### src/rtl/lsu_if.sv
// lsu_if: data-memory req/ack bus between the load/store unit (master) and memory (slave).
interface lsu_if #(parameter int XLEN = 32);
    logic            mem_req;
    logic            mem_we;
    logic [XLEN-1:0] mem_addr;
    logic [XLEN-1:0] mem_wdata;
    logic [3:0]      mem_wstrb;
    logic            mem_ack;
    logic [XLEN-1:0] mem_rdata;
    modport master(output mem_req, mem_we, mem_addr, mem_wdata, mem_wstrb, input mem_ack, mem_rdata);
    modport slave(input mem_req, mem_we, mem_addr, mem_wdata, mem_wstrb, output mem_ack, mem_rdata);
endinterface

### src/rtl/lsu.sv
// lsu: one data-memory transaction per request with lane steering, load extension
// and trap reporting for misaligned/illegal accesses.
module lsu #(parameter int XLEN = 32) (
    input  logic            i_clk,
    input  logic            i_rst_n,
    input  logic            i_valid,
    output logic            o_ready,
    input  logic            i_is_store,
    input  logic [2:0]      i_funct3,
    input  logic [XLEN-1:0] i_addr,
    input  logic [XLEN-1:0] i_store_data,
    input  logic [4:0]      i_rd,
    lsu_if.master           mem,
    output logic            o_done,
    output logic            o_wb_we,
    output logic [4:0]      o_wb_rd,
    output logic [XLEN-1:0] o_wb_data,
    output logic            o_exc,
    output logic [3:0]      o_exc_cause,
    output logic [XLEN-1:0] o_exc_addr
);
    typedef enum logic [1:0] {IDLE, REQ, DONE} state_t;
    state_t state_q, state_d;
    logic            req_q, req_d, we_q, we_d, done_q, done_d, wb_we_q, wb_we_d, exc_q, exc_d;
    logic [XLEN-1:0] addr_q, addr_d, wdata_q, wdata_d, wb_data_q, wb_data_d, exc_addr_q, exc_addr_d;
    logic [3:0]      wstrb_q, wstrb_d, cause_q, cause_d;
    logic [4:0]      rd_q, rd_d, wb_rd_q, wb_rd_d;
    logic [2:0]      f3_q, f3_d;
    logic [1:0]      off_q, off_d;
    logic            illegal, misal;
    logic [XLEN-1:0] st_data, ld_data;
    logic [3:0]      st_strb;
    logic [7:0]      ld_byte;
    logic [15:0]     ld_half;

    assign o_ready = state_q == IDLE;
    assign illegal = i_is_store ? i_funct3 > 3'd2 : (i_funct3 == 3'd3 || i_funct3 > 3'd5);
    assign misal   = (i_funct3[1:0] == 2'd1 && i_addr[0]) || (i_funct3[1:0] == 2'd2 && i_addr[1:0] != 2'd0);
    assign st_data = i_funct3[1] ? i_store_data : i_funct3[0] ? {2{i_store_data[15:0]}} : {4{i_store_data[7:0]}};
    assign st_strb = i_funct3[1] ? 4'hf : i_funct3[0] ? (i_addr[1] ? 4'hc : 4'h3) : 4'b0001 << i_addr[1:0];
    assign ld_byte = mem.mem_rdata[{off_q, 3'b000} +: 8];
    assign ld_half = off_q[1] ? mem.mem_rdata[31:16] : mem.mem_rdata[15:0];
    // funct3[2] selects the unsigned variants, so it suppresses the sign bit
    assign ld_data = f3_q[1] ? mem.mem_rdata
                   : f3_q[0] ? {{(XLEN-16){ld_half[15] & ~f3_q[2]}}, ld_half}
                   : {{(XLEN-8){ld_byte[7] & ~f3_q[2]}}, ld_byte};

    always_comb begin
        state_d    = state_q;
        req_d      = req_q;
        we_d       = we_q;
        addr_d     = addr_q;
        wdata_d    = wdata_q;
        wstrb_d    = wstrb_q;
        rd_d       = rd_q;
        f3_d       = f3_q;
        off_d      = off_q;
        wb_rd_d    = wb_rd_q;
        wb_data_d  = wb_data_q;
        exc_d      = exc_q;
        cause_d    = cause_q;
        exc_addr_d = exc_addr_q;
        done_d     = 1'b0;
        wb_we_d    = 1'b0;
        case (state_q)
            IDLE: if (i_valid) begin
                rd_d  = i_rd;
                f3_d  = i_funct3;
                off_d = i_addr[1:0];
                if (illegal || misal) begin
                    state_d    = DONE;
                    done_d     = 1'b1;
                    exc_d      = 1'b1;
                    cause_d    = illegal ? 4'd2 : i_is_store ? 4'd6 : 4'd4;
                    exc_addr_d = i_addr;
                    wb_rd_d    = i_rd;
                end else begin
                    state_d = REQ;
                    req_d   = 1'b1;
                    we_d    = i_is_store;
                    addr_d  = {i_addr[XLEN-1:2], 2'b00};
                    wdata_d = i_is_store ? st_data : '0;
                    wstrb_d = i_is_store ? st_strb : 4'h0;
                end
            end
            REQ: if (mem.mem_ack) begin
                state_d   = DONE;
                req_d     = 1'b0;
                done_d    = 1'b1;
                exc_d     = 1'b0;
                wb_we_d   = ~we_q;
                wb_rd_d   = rd_q;
                wb_data_d = we_q ? wb_data_q : ld_data;
            end
            default: state_d = IDLE;
        endcase
    end

    always_ff @(posedge i_clk or negedge i_rst_n) begin
        if (!i_rst_n) begin
            state_q    <= IDLE;
            req_q      <= 1'b0;
            we_q       <= 1'b0;
            addr_q     <= '0;
            wdata_q    <= '0;
            wstrb_q    <= '0;
            rd_q       <= '0;
            f3_q       <= '0;
            off_q      <= '0;
            wb_rd_q    <= '0;
            wb_data_q  <= '0;
            exc_q      <= 1'b0;
            cause_q    <= '0;
            exc_addr_q <= '0;
            done_q     <= 1'b0;
            wb_we_q    <= 1'b0;
        end else begin
            state_q    <= state_d;
            req_q      <= req_d;
            we_q       <= we_d;
            addr_q     <= addr_d;
            wdata_q    <= wdata_d;
            wstrb_q    <= wstrb_d;
            rd_q       <= rd_d;
            f3_q       <= f3_d;
            off_q      <= off_d;
            wb_rd_q    <= wb_rd_d;
            wb_data_q  <= wb_data_d;
            exc_q      <= exc_d;
            cause_q    <= cause_d;
            exc_addr_q <= exc_addr_d;
            done_q     <= done_d;
            wb_we_q    <= wb_we_d;
        end
    end

    assign mem.mem_req   = req_q;
    assign mem.mem_we    = we_q;
    assign mem.mem_addr  = addr_q;
    assign mem.mem_wdata = wdata_q;
    assign mem.mem_wstrb = wstrb_q;
    assign o_done        = done_q;
    assign o_wb_we       = wb_we_q;
    assign o_wb_rd       = wb_rd_q;
    assign o_wb_data     = wb_data_q;
    assign o_exc         = exc_q;
    assign o_exc_cause   = cause_q;
    assign o_exc_addr    = exc_addr_q;
endmodule

### src/flat_wrapper.sv
// flat-port wrapper written by rule: the top's interface ports become plain ports
module lsu_flat 
#(parameter int XLEN = 32)
  (i_clk, i_rst_n, i_valid, o_ready, i_is_store, i_funct3, i_addr, i_store_data, i_rd, o_done, o_wb_we, o_wb_rd, o_wb_data, o_exc, o_exc_cause, o_exc_addr, mem_mem_req, mem_mem_we, mem_mem_addr, mem_mem_wdata, mem_mem_wstrb, mem_mem_ack, mem_mem_rdata);
  lsu_if #(.XLEN(XLEN)) mem_i ();
  input  logic i_clk;
  input  logic i_rst_n;
  input  logic i_valid;
  output logic o_ready;
  input  logic i_is_store;
  input  logic [2:0] i_funct3;
  input  logic [XLEN-1:0] i_addr;
  input  logic [XLEN-1:0] i_store_data;
  input  logic [4:0] i_rd;
  output logic o_done;
  output logic o_wb_we;
  output logic [4:0] o_wb_rd;
  output logic [XLEN-1:0] o_wb_data;
  output logic o_exc;
  output logic [3:0] o_exc_cause;
  output logic [XLEN-1:0] o_exc_addr;
  output wire logic [$bits(mem_i.mem_req)-1:0] mem_mem_req;
  output wire logic [$bits(mem_i.mem_we)-1:0] mem_mem_we;
  output wire logic [$bits(mem_i.mem_addr)-1:0] mem_mem_addr;
  output wire logic [$bits(mem_i.mem_wdata)-1:0] mem_mem_wdata;
  output wire logic [$bits(mem_i.mem_wstrb)-1:0] mem_mem_wstrb;
  input wire logic [$bits(mem_i.mem_ack)-1:0] mem_mem_ack;
  input wire logic [$bits(mem_i.mem_rdata)-1:0] mem_mem_rdata;
  assign mem_mem_req = mem_i.mem_req;
  assign mem_mem_we = mem_i.mem_we;
  assign mem_mem_addr = mem_i.mem_addr;
  assign mem_mem_wdata = mem_i.mem_wdata;
  assign mem_mem_wstrb = mem_i.mem_wstrb;
  assign mem_i.mem_ack = mem_mem_ack;
  assign mem_i.mem_rdata = mem_mem_rdata;
  lsu #(.XLEN(XLEN)) u_core (.i_clk(i_clk), .i_rst_n(i_rst_n), .i_valid(i_valid), .o_ready(o_ready), .i_is_store(i_is_store), .i_funct3(i_funct3), .i_addr(i_addr), .i_store_data(i_store_data), .i_rd(i_rd), .mem(mem_i), .o_done(o_done), .o_wb_we(o_wb_we), .o_wb_rd(o_wb_rd), .o_wb_data(o_wb_data), .o_exc(o_exc), .o_exc_cause(o_exc_cause), .o_exc_addr(o_exc_addr));
endmodule
### config.mk
export PLATFORM = asap7
export DESIGN_NAME = lsu_flat
export DESIGN_NICKNAME = d
export VERILOG_FILES = /design/src/rtl/lsu_if.sv /design/src/rtl/lsu.sv /design/src/flat_wrapper.sv
export SDC_FILE = /design/constraint.sdc
export NUM_CORES = 1
export LEC_CHECK = 0
export BUFFER_PORTS_ARGS = -buffer_cell BUFx2_ASAP7_75t_R
export CAP_MARGIN = 25
export CORE_UTILIZATION = 40
export CORNER = BC
export DETAILED_ROUTE_END_ITERATION = 10
export GPL_ROUTABILITY_DRIVEN = 0
export GPL_TIMING_DRIVEN = 0
export PLACE_DENSITY = 0.71
export SLEW_MARGIN = 20
export SYNTH_ARGS = -nofsm -noshare
export SYNTH_HDL_FRONTEND = slang
export SYNTH_SLANG_ARGS = --single-unit
### constraint.sdc
# times in ps, capacitances in fF
create_clock -name i_clk -period 245 [get_ports i_clk]
set_input_delay 24.5 -clock i_clk [delete_from_list [all_inputs] [get_ports i_clk]]
set_output_delay 24.5 -clock i_clk [all_outputs]
set_load 3 [all_outputs]
==> metrics.md, run 1 <==
| Metric | Value |
|---|---|
| Status | finished clean |
| Routed len/inst | 2.07 µm |
| DP HPWL | between 2000 and 2500 µm |
| Placed Instance Area | roughly 150 µm² |
| Arrival @ worst endpoint | between 200 and 300 ps |
| Syn avg cell area | around 0.14 µm² |
| Pwr/cell area | between 20,000 and 30,000 mW/mm² |
| Seq pwr share | a little over a third |
| Final ANT Viol Nets | 0 |
| H-tree levels | 4 |
| Mapped Area | around 120 µm² |
| Core outline area | approximately 300 µm² |
| Worst-path cell chain | BUFx4f, NAND3x2, OR3x2, NAND2x2, BUFx6f, BUFx6f, AO21x2, BUFx2 |
| CP Max Fanout | 10 |
| Synth area leaders | DFFASRHQNx1, AO21x1, INVx1 |
| 1st-pass router iterations | 4 |
| CP Launch Type | flop |
| Max_cap viols | 0 |
| Final period util | between 80% and 90% |
| Fmax | ~4.6 GHz |
| Max Slew Vio Count | 0 |
| Remaining global-route overflow | 0 |
| Synth cell types | 38 |
| Yosys reg bits | approximately 150 |
| Sequential cell area | around 58 µm² |
| Worst skew pair latency | 62 ps |
| CP top delay family | buffers and inverters |
| Final setup viols | 0 |
| Post-CTS resize count | 0 |
| CTS tree | done |
| Largest net degree at the start of global routing | just over 60 |
| Psw | about 1.7 mW |
| LEAKAGE | ~84 nW |
| RSZ-0062 raised after global routing | no |
| Die Area | 378 µm² |
| Register area share after synthesis | about half |
| Cell repeated most along the worst path | BUFx6f |
| Worst Tran Pin Value | 185 ps |
| Diode count | 0 |
| Final instance area | ~170 µm² |
| Sw frac | between 30% and 40% |
| Setup TNS | 0 ps |
| CTS Buf Count | 17 |
| Minimum clock period | approximately 220 ps |
| Clk root buf | BUFx4 |
| Via density | approximately 6.5 |
| Fill count | about 1,500 |
| CP Data Required Time | 293 ps |
| Worst hold slack | 2.86 ps |
| Crit path kind | reg -> reg |
| First-pass GRT wire length | 5230 µm |
| Total Wirelength | roughly 3400 µm |
| Placed cells | about 1,400 |
| Final Non-Filler Cells | 1,626 |
| NumNets Final | roughly 1,600 |
| DIE HEIGHT | a little under 20 µm |
| Vias in the first global route | 9,977 |
| Input/output buffers | 250 |
| Internal power | between 2 and 3 mW |
| Yosys warnings | 1 |
| P&R area growth vs syn | 39.4% |
| Peak supply drop | between 7000 and 8000 µV |
| DR vias | 10,600 |
| Largest stage delay, worst path | approximately 44 ps |
| Num rows | 64 |
| Initial DRC Count | about 210 |
| Hold Crit Class | in -> reg |
| CTS sink count | ~150 |
| Share of cells above drive strength 1 | between 40% and 50% |
| Synthesized instance count | about 870 |
| Slew headroom | between 40 and 50% |
| CP Capture Type | flop |
| Clock share of power | 18.7% |
| Initial core utilization | between 40% and 50% |
| Worst path bufs/invs | 4 |
| Die width | slightly below 20 µm |
| Yosys top cell area share | approximately 48% |
| Slowest cell on crit path | DFFASRHQNx1 |
| Area of the multi-input gates | 49.5 µm² |
| Comb pwr share | around 46% |
| Ports | roughly 260 |
| Tot GR Track Use | a little over a tenth |
| Clock buffer depth | 2 |
| Setup Skew | around 3.6 ps |
| Clock slew at reported path FFs | 14 ps |
| # DRC | 0 |
| Cell taking the most area after synthesis | DFFASRHQNx1 |
| Final Hold Fails | 0 |
[through the flow]
| stage | setup WS, ps | power, mW | utilization, % |
|---|---|---|---|
| floorplan | 50.1 | 2.93 | - |
| global placement | 9.84 | 3.54 | 50.0 |
| detailed placement | 37.0 | 3.55 | 50.3 |
| CTS | 33.5 | 4.53 | 56.3 |
| global route | 25.1 | 4.67 | 56.4 |
| finish | 29.6 | 4.52 | 56.4 |
[registers in the layout (all words and copies together), names as in the netlist]
register	count
u_core.mem.mem_we	1
u_core.o_done	1
u_core.o_exc	1
u_core.o_exc_cause	2
u_core.rd_q	5
u_core.o_wb_rd	5
u_core.o_wb_data	32
u_core.mem.mem_req	1
u_core.o_wb_we	1
u_core.mem.mem_wdata	32
u_core.mem.mem_addr	30
u_core.off_q	2
u_core.o_exc_addr	32
u_core.state_q	2
u_core.mem.mem_wstrb	4
u_core.f3_q	3
[cells in the mapped netlist (all sizes together)]
master     count
DFFASRHQN    154
AO211          3
NOR2           7
TIELO          1
OR5            4
OAI21         10
AO21         120
TIEHI          1
NAND3          2
BUF           66
OR2            8
OA211         17
NAND2         23
AO221          2
INV          177
OR4            2
AOI211         4
OA21          63
AO31           4
OAI22          2
AOI21          7
AO22          25
AOI221        21
OR3            5
AND3          67
AOI22          5
AND2          71
[worst paths after layout]
path | start | end | slack, ps | cells after the start
setup / recovery | u_core.state_q[0] | u_core.mem.mem_addr[30] | 30 | 8
hold / removal | mem_mem_rdata[11] | u_core.o_wb_data[11] | 3 | 5
setup reg to reg | u_core.state_q[0] | u_core.mem.mem_addr[30] | 30 | 8
hold reg to reg | u_core.o_exc | u_core.o_exc | 39 | 1
max in group asynchronous | i_rst_n | u_core.state_q[1] | 149 | 5
min in group asynchronous | i_rst_n | u_core.o_wb_data[18] | 10 | 5
[kinds of logic after synthesis]
group	after synthesis	share of synthesized area, %
buf+inv	243	11.1
other cells	2	0.0720
flops	154	48.0
compound gates	283	26.5
simple gates	189	14.2
[power by group through the flow]
stage               Clock, mW  Sequential (mW)  Combinational, mW
floorplan                   0             1.57               1.36
global placement            0             1.60               1.94
detailed placement          0             1.60               1.96
CTS                     0.856             1.58               2.10
global route            0.886             1.59               2.19
finish                  0.847             1.58               2.10
[worst register-to-register path: stages (launching register included)]
cell and delay, ps:
DFFASRHQNx1 44, BUFx4f 21, NAND3x2 14, OR3x2 39, NAND2x2 16, BUFx6f 19, BUFx6f 20, AO21x2 17
BUFx2 12
[metal layers]
metal	track usage [%]	wire, µm	vias up
M3	21.5	1600	840
M7	0	0	-
M2	23.6	1170	5716
M4	5.35	484	138
M6	0	0	0
M1	-	-	3927
M5	2.64	115	0
[cell type report]
| cell class | instances | area share, % |
|---|---|---|
| clock buffer | 20 | 2.18 |
| clock inverter | 12 | 0.637 |
| inverter | 177 | 4.59 |
| buffer | 66 | 3.41 |
| timing repair buffer | 439 | 19.2 |
| tap | 128 | 2.20 |
| sequential | 154 | 34.5 |
| tie | 158 | 4.08 |
| multi-input combinational | 472 | 29.2 |
[cells in the final DEF (no fill, tap or decap), types with 3 or more instances in the layout]
master / Yosys / routed
AO21x1: 110 / 110
INVx3: 0 / 4
AO31x2: 4 / 4
AO21x2: 10 / 10
BUFx6f: 9 / 9
DFFASRHQNx1: 154 / 154
OR3x1: 4 / 4
AND2x2: 70 / 70
AOI22x1: 5 / 5
BUFx2: 44 / 482
INVx5: 0 / 6
AOI211x1: 4 / 4
NAND2x1: 22 / 22
BUFx3: 9 / 9
NOR2x1: 7 / 7
TIELOx1: 1 / 4
AO211x2: 3 / 3
AO22x1: 25 / 25
OAI21x1: 10 / 10
AND3x1: 66 / 66
OA211x2: 17 / 17
AOI21x1: 7 / 7
INVx1: 175 / 175
TIEHIx1: 1 / 154
BUFx4f: 4 / 4
OR2x2: 7 / 7
OA21x2: 63 / 63
BUFx10: 0 / 16
AOI221x1: 21 / 21
OR5x1: 4 / 4
[timing repair]
| item | 4_1_cts | 5_1_grt |
|---|---|---|
| endpoints found under the hold margin | 185 | 2 |
| setup buffers | 0 | 0 |
| hold buffers | 185 | 2 |
Power figures use the tool's default switching activity.
==> run 2: changes to the inputs <==
--- a/config.mk
+++ b/config.mk
@@ -7,11 +7,12 @@
 export LEC_CHECK = 0
 export BUFFER_PORTS_ARGS = -buffer_cell BUFx2_ASAP7_75t_R
 export CAP_MARGIN = 25
+export CORE_MARGIN = 1
 export CORE_UTILIZATION = 40
 export CORNER = BC
 export DETAILED_ROUTE_END_ITERATION = 10
 export GPL_ROUTABILITY_DRIVEN = 0
-export GPL_TIMING_DRIVEN = 0
+export GPL_TIMING_DRIVEN = 1
 export PLACE_DENSITY = 0.71
 export SLEW_MARGIN = 20
 export SYNTH_ARGS = -nofsm -noshare
==> run 2 against run 1 <==
Against the previous run: clock skew down 0.40 ps; combinational power down 2%; register-to-register slack got worse by 13 ps; via count down 2.6%; global-route usage down 0.64 points; setup slack got worse by 13 ps; sequential share of layout area increased by 0.66 points; design area decreased by 1.9%; critical path depth down 2; critical path type unchanged; critical endpoint is now u_core.mem.mem_addr[9]; largest cell class unchanged.
==> metrics.md, run 2 (synthesis results as in run 1) <==
| Metric | Value |
|---|---|
| Status | finished clean |
| Worst hold slack | around 2.2 ps |
| Most frequent cells in the layout | BUFx2, INVx1, DFFASRHQNx1, TIEHIx1, AO21x1 |
| Final Non-Filler Cells | between 1,500 and 2,000 |
| Internal power | between 2 and 3 mW |
| Clock slew at reported path FFs | roughly 14 ps |
| DP HPWL | 2230 µm |
| Arrival @ worst endpoint | around 280 ps |
| Placed cells | between 1,000 and 1,500 |
| Share of cells above drive strength 1 | 46.6% |
| Most common cell after layout, fill and taps aside | BUFx2 |
| Power, Total | 4.56 mW |
| NumNets Final | approximately 1,600 |
| Psw | about 1.7 mW |
| Final Hold Fails | 0 |
| Die width | between 15 and 20 µm |
| Core outline area | roughly 300 µm² |
| Final instance area | between 150 and 200 µm² |
| Ports | about 260 |
| Clk root buf | BUFx4 |
| Crit path kind | reg -> reg |
| Worst skew pair latency | slightly above 60 ps |
| CP Data Required Time | slightly below 300 ps |
| Clock share of power | around a fifth |
| Setup TNS | 0 ps |
| Total Wirelength | around 3200 µm |
| Vias in the first global route | around 9,500 |
| Final setup viols | 0 |
| Diode count | 0 |
| P&R area growth vs syn | 36.8% |
| CP Launch Type | flop |
| Minimum clock period | between 200 and 250 ps |
| Comb pwr share | roughly 45% |
| Initial DRC Count | 252 |
| Slowest cell on crit path | DFFASRHQNx1 |
| Seq pwr share | a little over a third |
| CP Max Fanout | just under 70 |
| Die Area | ~380 µm² |
| First-pass GRT wire length | 5000 µm |
| 1st-pass router iterations | 5 |
| Largest stage delay, worst path | between 60 and 70 ps |
| Hold Crit Class | in -> reg |
| CTS tree | done |
| Worst Tran Pin Value | roughly 120 ps |
| Final ANT Viol Nets | 0 |
| CP Capture Type | flop |
| LEAKAGE | 80.6 nW |
| Max_cap viols | 0 |
| Slew headroom | between 60% and 70% |
| Largest net degree at the start of global routing | 69 |
| CTS Buf Count | 17 |
| Input/output buffers | about 250 |
| Peak supply drop | just under 8000 µV |
| Max Slew Vio Count | 0 |
| Pwr/cell area | approximately 27,000 mW/mm² |
| Setup Skew | between 3 and 4 ps |
| Final period util | 93.4% |
| Worst-path cell chain | NAND3x2, OR3x2, BUFx6f, AND3x1, AO21x1, BUFx2 |
| Tot GR Track Use | between 10 and 15% |
| Via density | 6.52 |
| RSZ-0062 raised after global routing | no |
| Placed Instance Area | about 150 µm² |
| Sw frac | approximately 36% |
| Clock buffer depth | 2 |
| # DRC | 0 |
| Post-CTS resize count | 0 |
| Routed len/inst | slightly above 2 µm |
| Num rows | between 60 and 70 |
| H-tree levels | 4 |
| DR vias | roughly 10,000 |
| Initial core utilization | 40.5% |
| Fmax | between 4 and 5 GHz |
| Remaining global-route overflow | 0 |
| DIE HEIGHT | 19.4 µm |
| CTS sink count | 154 |
==> run 2: cell types whose count changed in the layout (fill, tap and decap cells not counted), sizes merged <==
cell and change:
BUF -36, INV -4
==> run 2: final cells by class <==
class                      count  area, µm²
inverter                     177       7.77
tie                          158       6.91
sequential                   154       58.4
clock buffer                  23       4.55
clock inverter                 8      0.671
fill                        1544        134
tap                          128       3.73
timing repair buffer         466       34.7
multi-input combinational    472       49.5
==> run 2: stage by stage <==
step / setup WS, ps / utilization, %
final: 16.1 / 55.3
after detailed placement: 29.2 / 48.9
after global routing: 11.5 / 55.3
after CTS: 20.1 / 55.1
after floorplan: 50.1 / -
after global placement: 31.3 / 48.9
==> run 2: worst max-delay path: cells and delay by family, from the launching register on <==
kind	cells	cell delay (ps)
and+or+nand+nor	3	72
buffers and inverters	2	42
DFF	1	69
AOI/OAI and AO/OA	1	12
==> run 2: path summary, 6_finish.rpt <==
| check | startpoint | endpoint | slack (ps) | depth (start not counted) |
|---|---|---|---|---|
| max in group asynchronous | i_rst_n | u_core.o_wb_data[15] | 180 | 5 |
| hold reg to reg | u_core.mem.mem_wstrb[0] | u_core.mem.mem_wstrb[0] | 39 | 1 |
| hold / removal | mem_mem_rdata[14] | u_core.o_wb_data[14] | 2 | 5 |
| min in group asynchronous | i_rst_n | u_core.o_wb_data[16] | 10 | 5 |
| setup reg to reg | u_core.state_q[0] | u_core.mem.mem_addr[9] | 16 | 6 |
| setup / recovery | u_core.state_q[0] | u_core.mem.mem_addr[9] | 16 | 6 |
==> run 2: power by group through the flow <==
stage / clock network (mW) / registers, mW / logic [mW]
6_report: 0.920 / 1.59 / 2.05
5_1_grt: 0.959 / 1.61 / 2.14
4_1_cts: 0.927 / 1.59 / 2.04
3_5_place_dp: 0 / 1.61 / 1.90
3_3_place_gp: 0 / 1.61 / 1.89
2_1_floorplan: 0 / 1.57 / 1.36
==> run 2: layer usage <==
layer | routed length [µm] | track usage [%]
M7 | 0 | 0
M6 | 0 | 0
M5 | 103 | 2.48
M4 | 473 | 4.94
M3 | 1470 | 19.3
M2 | 1150 | 23.4
==> run 2: repair_timing <==
action | 4_1_cts | 5_1_grt
endpoints found under the hold margin | 161 | 13
setup buffers | 0 | 0
hold buffers | 185 | 10
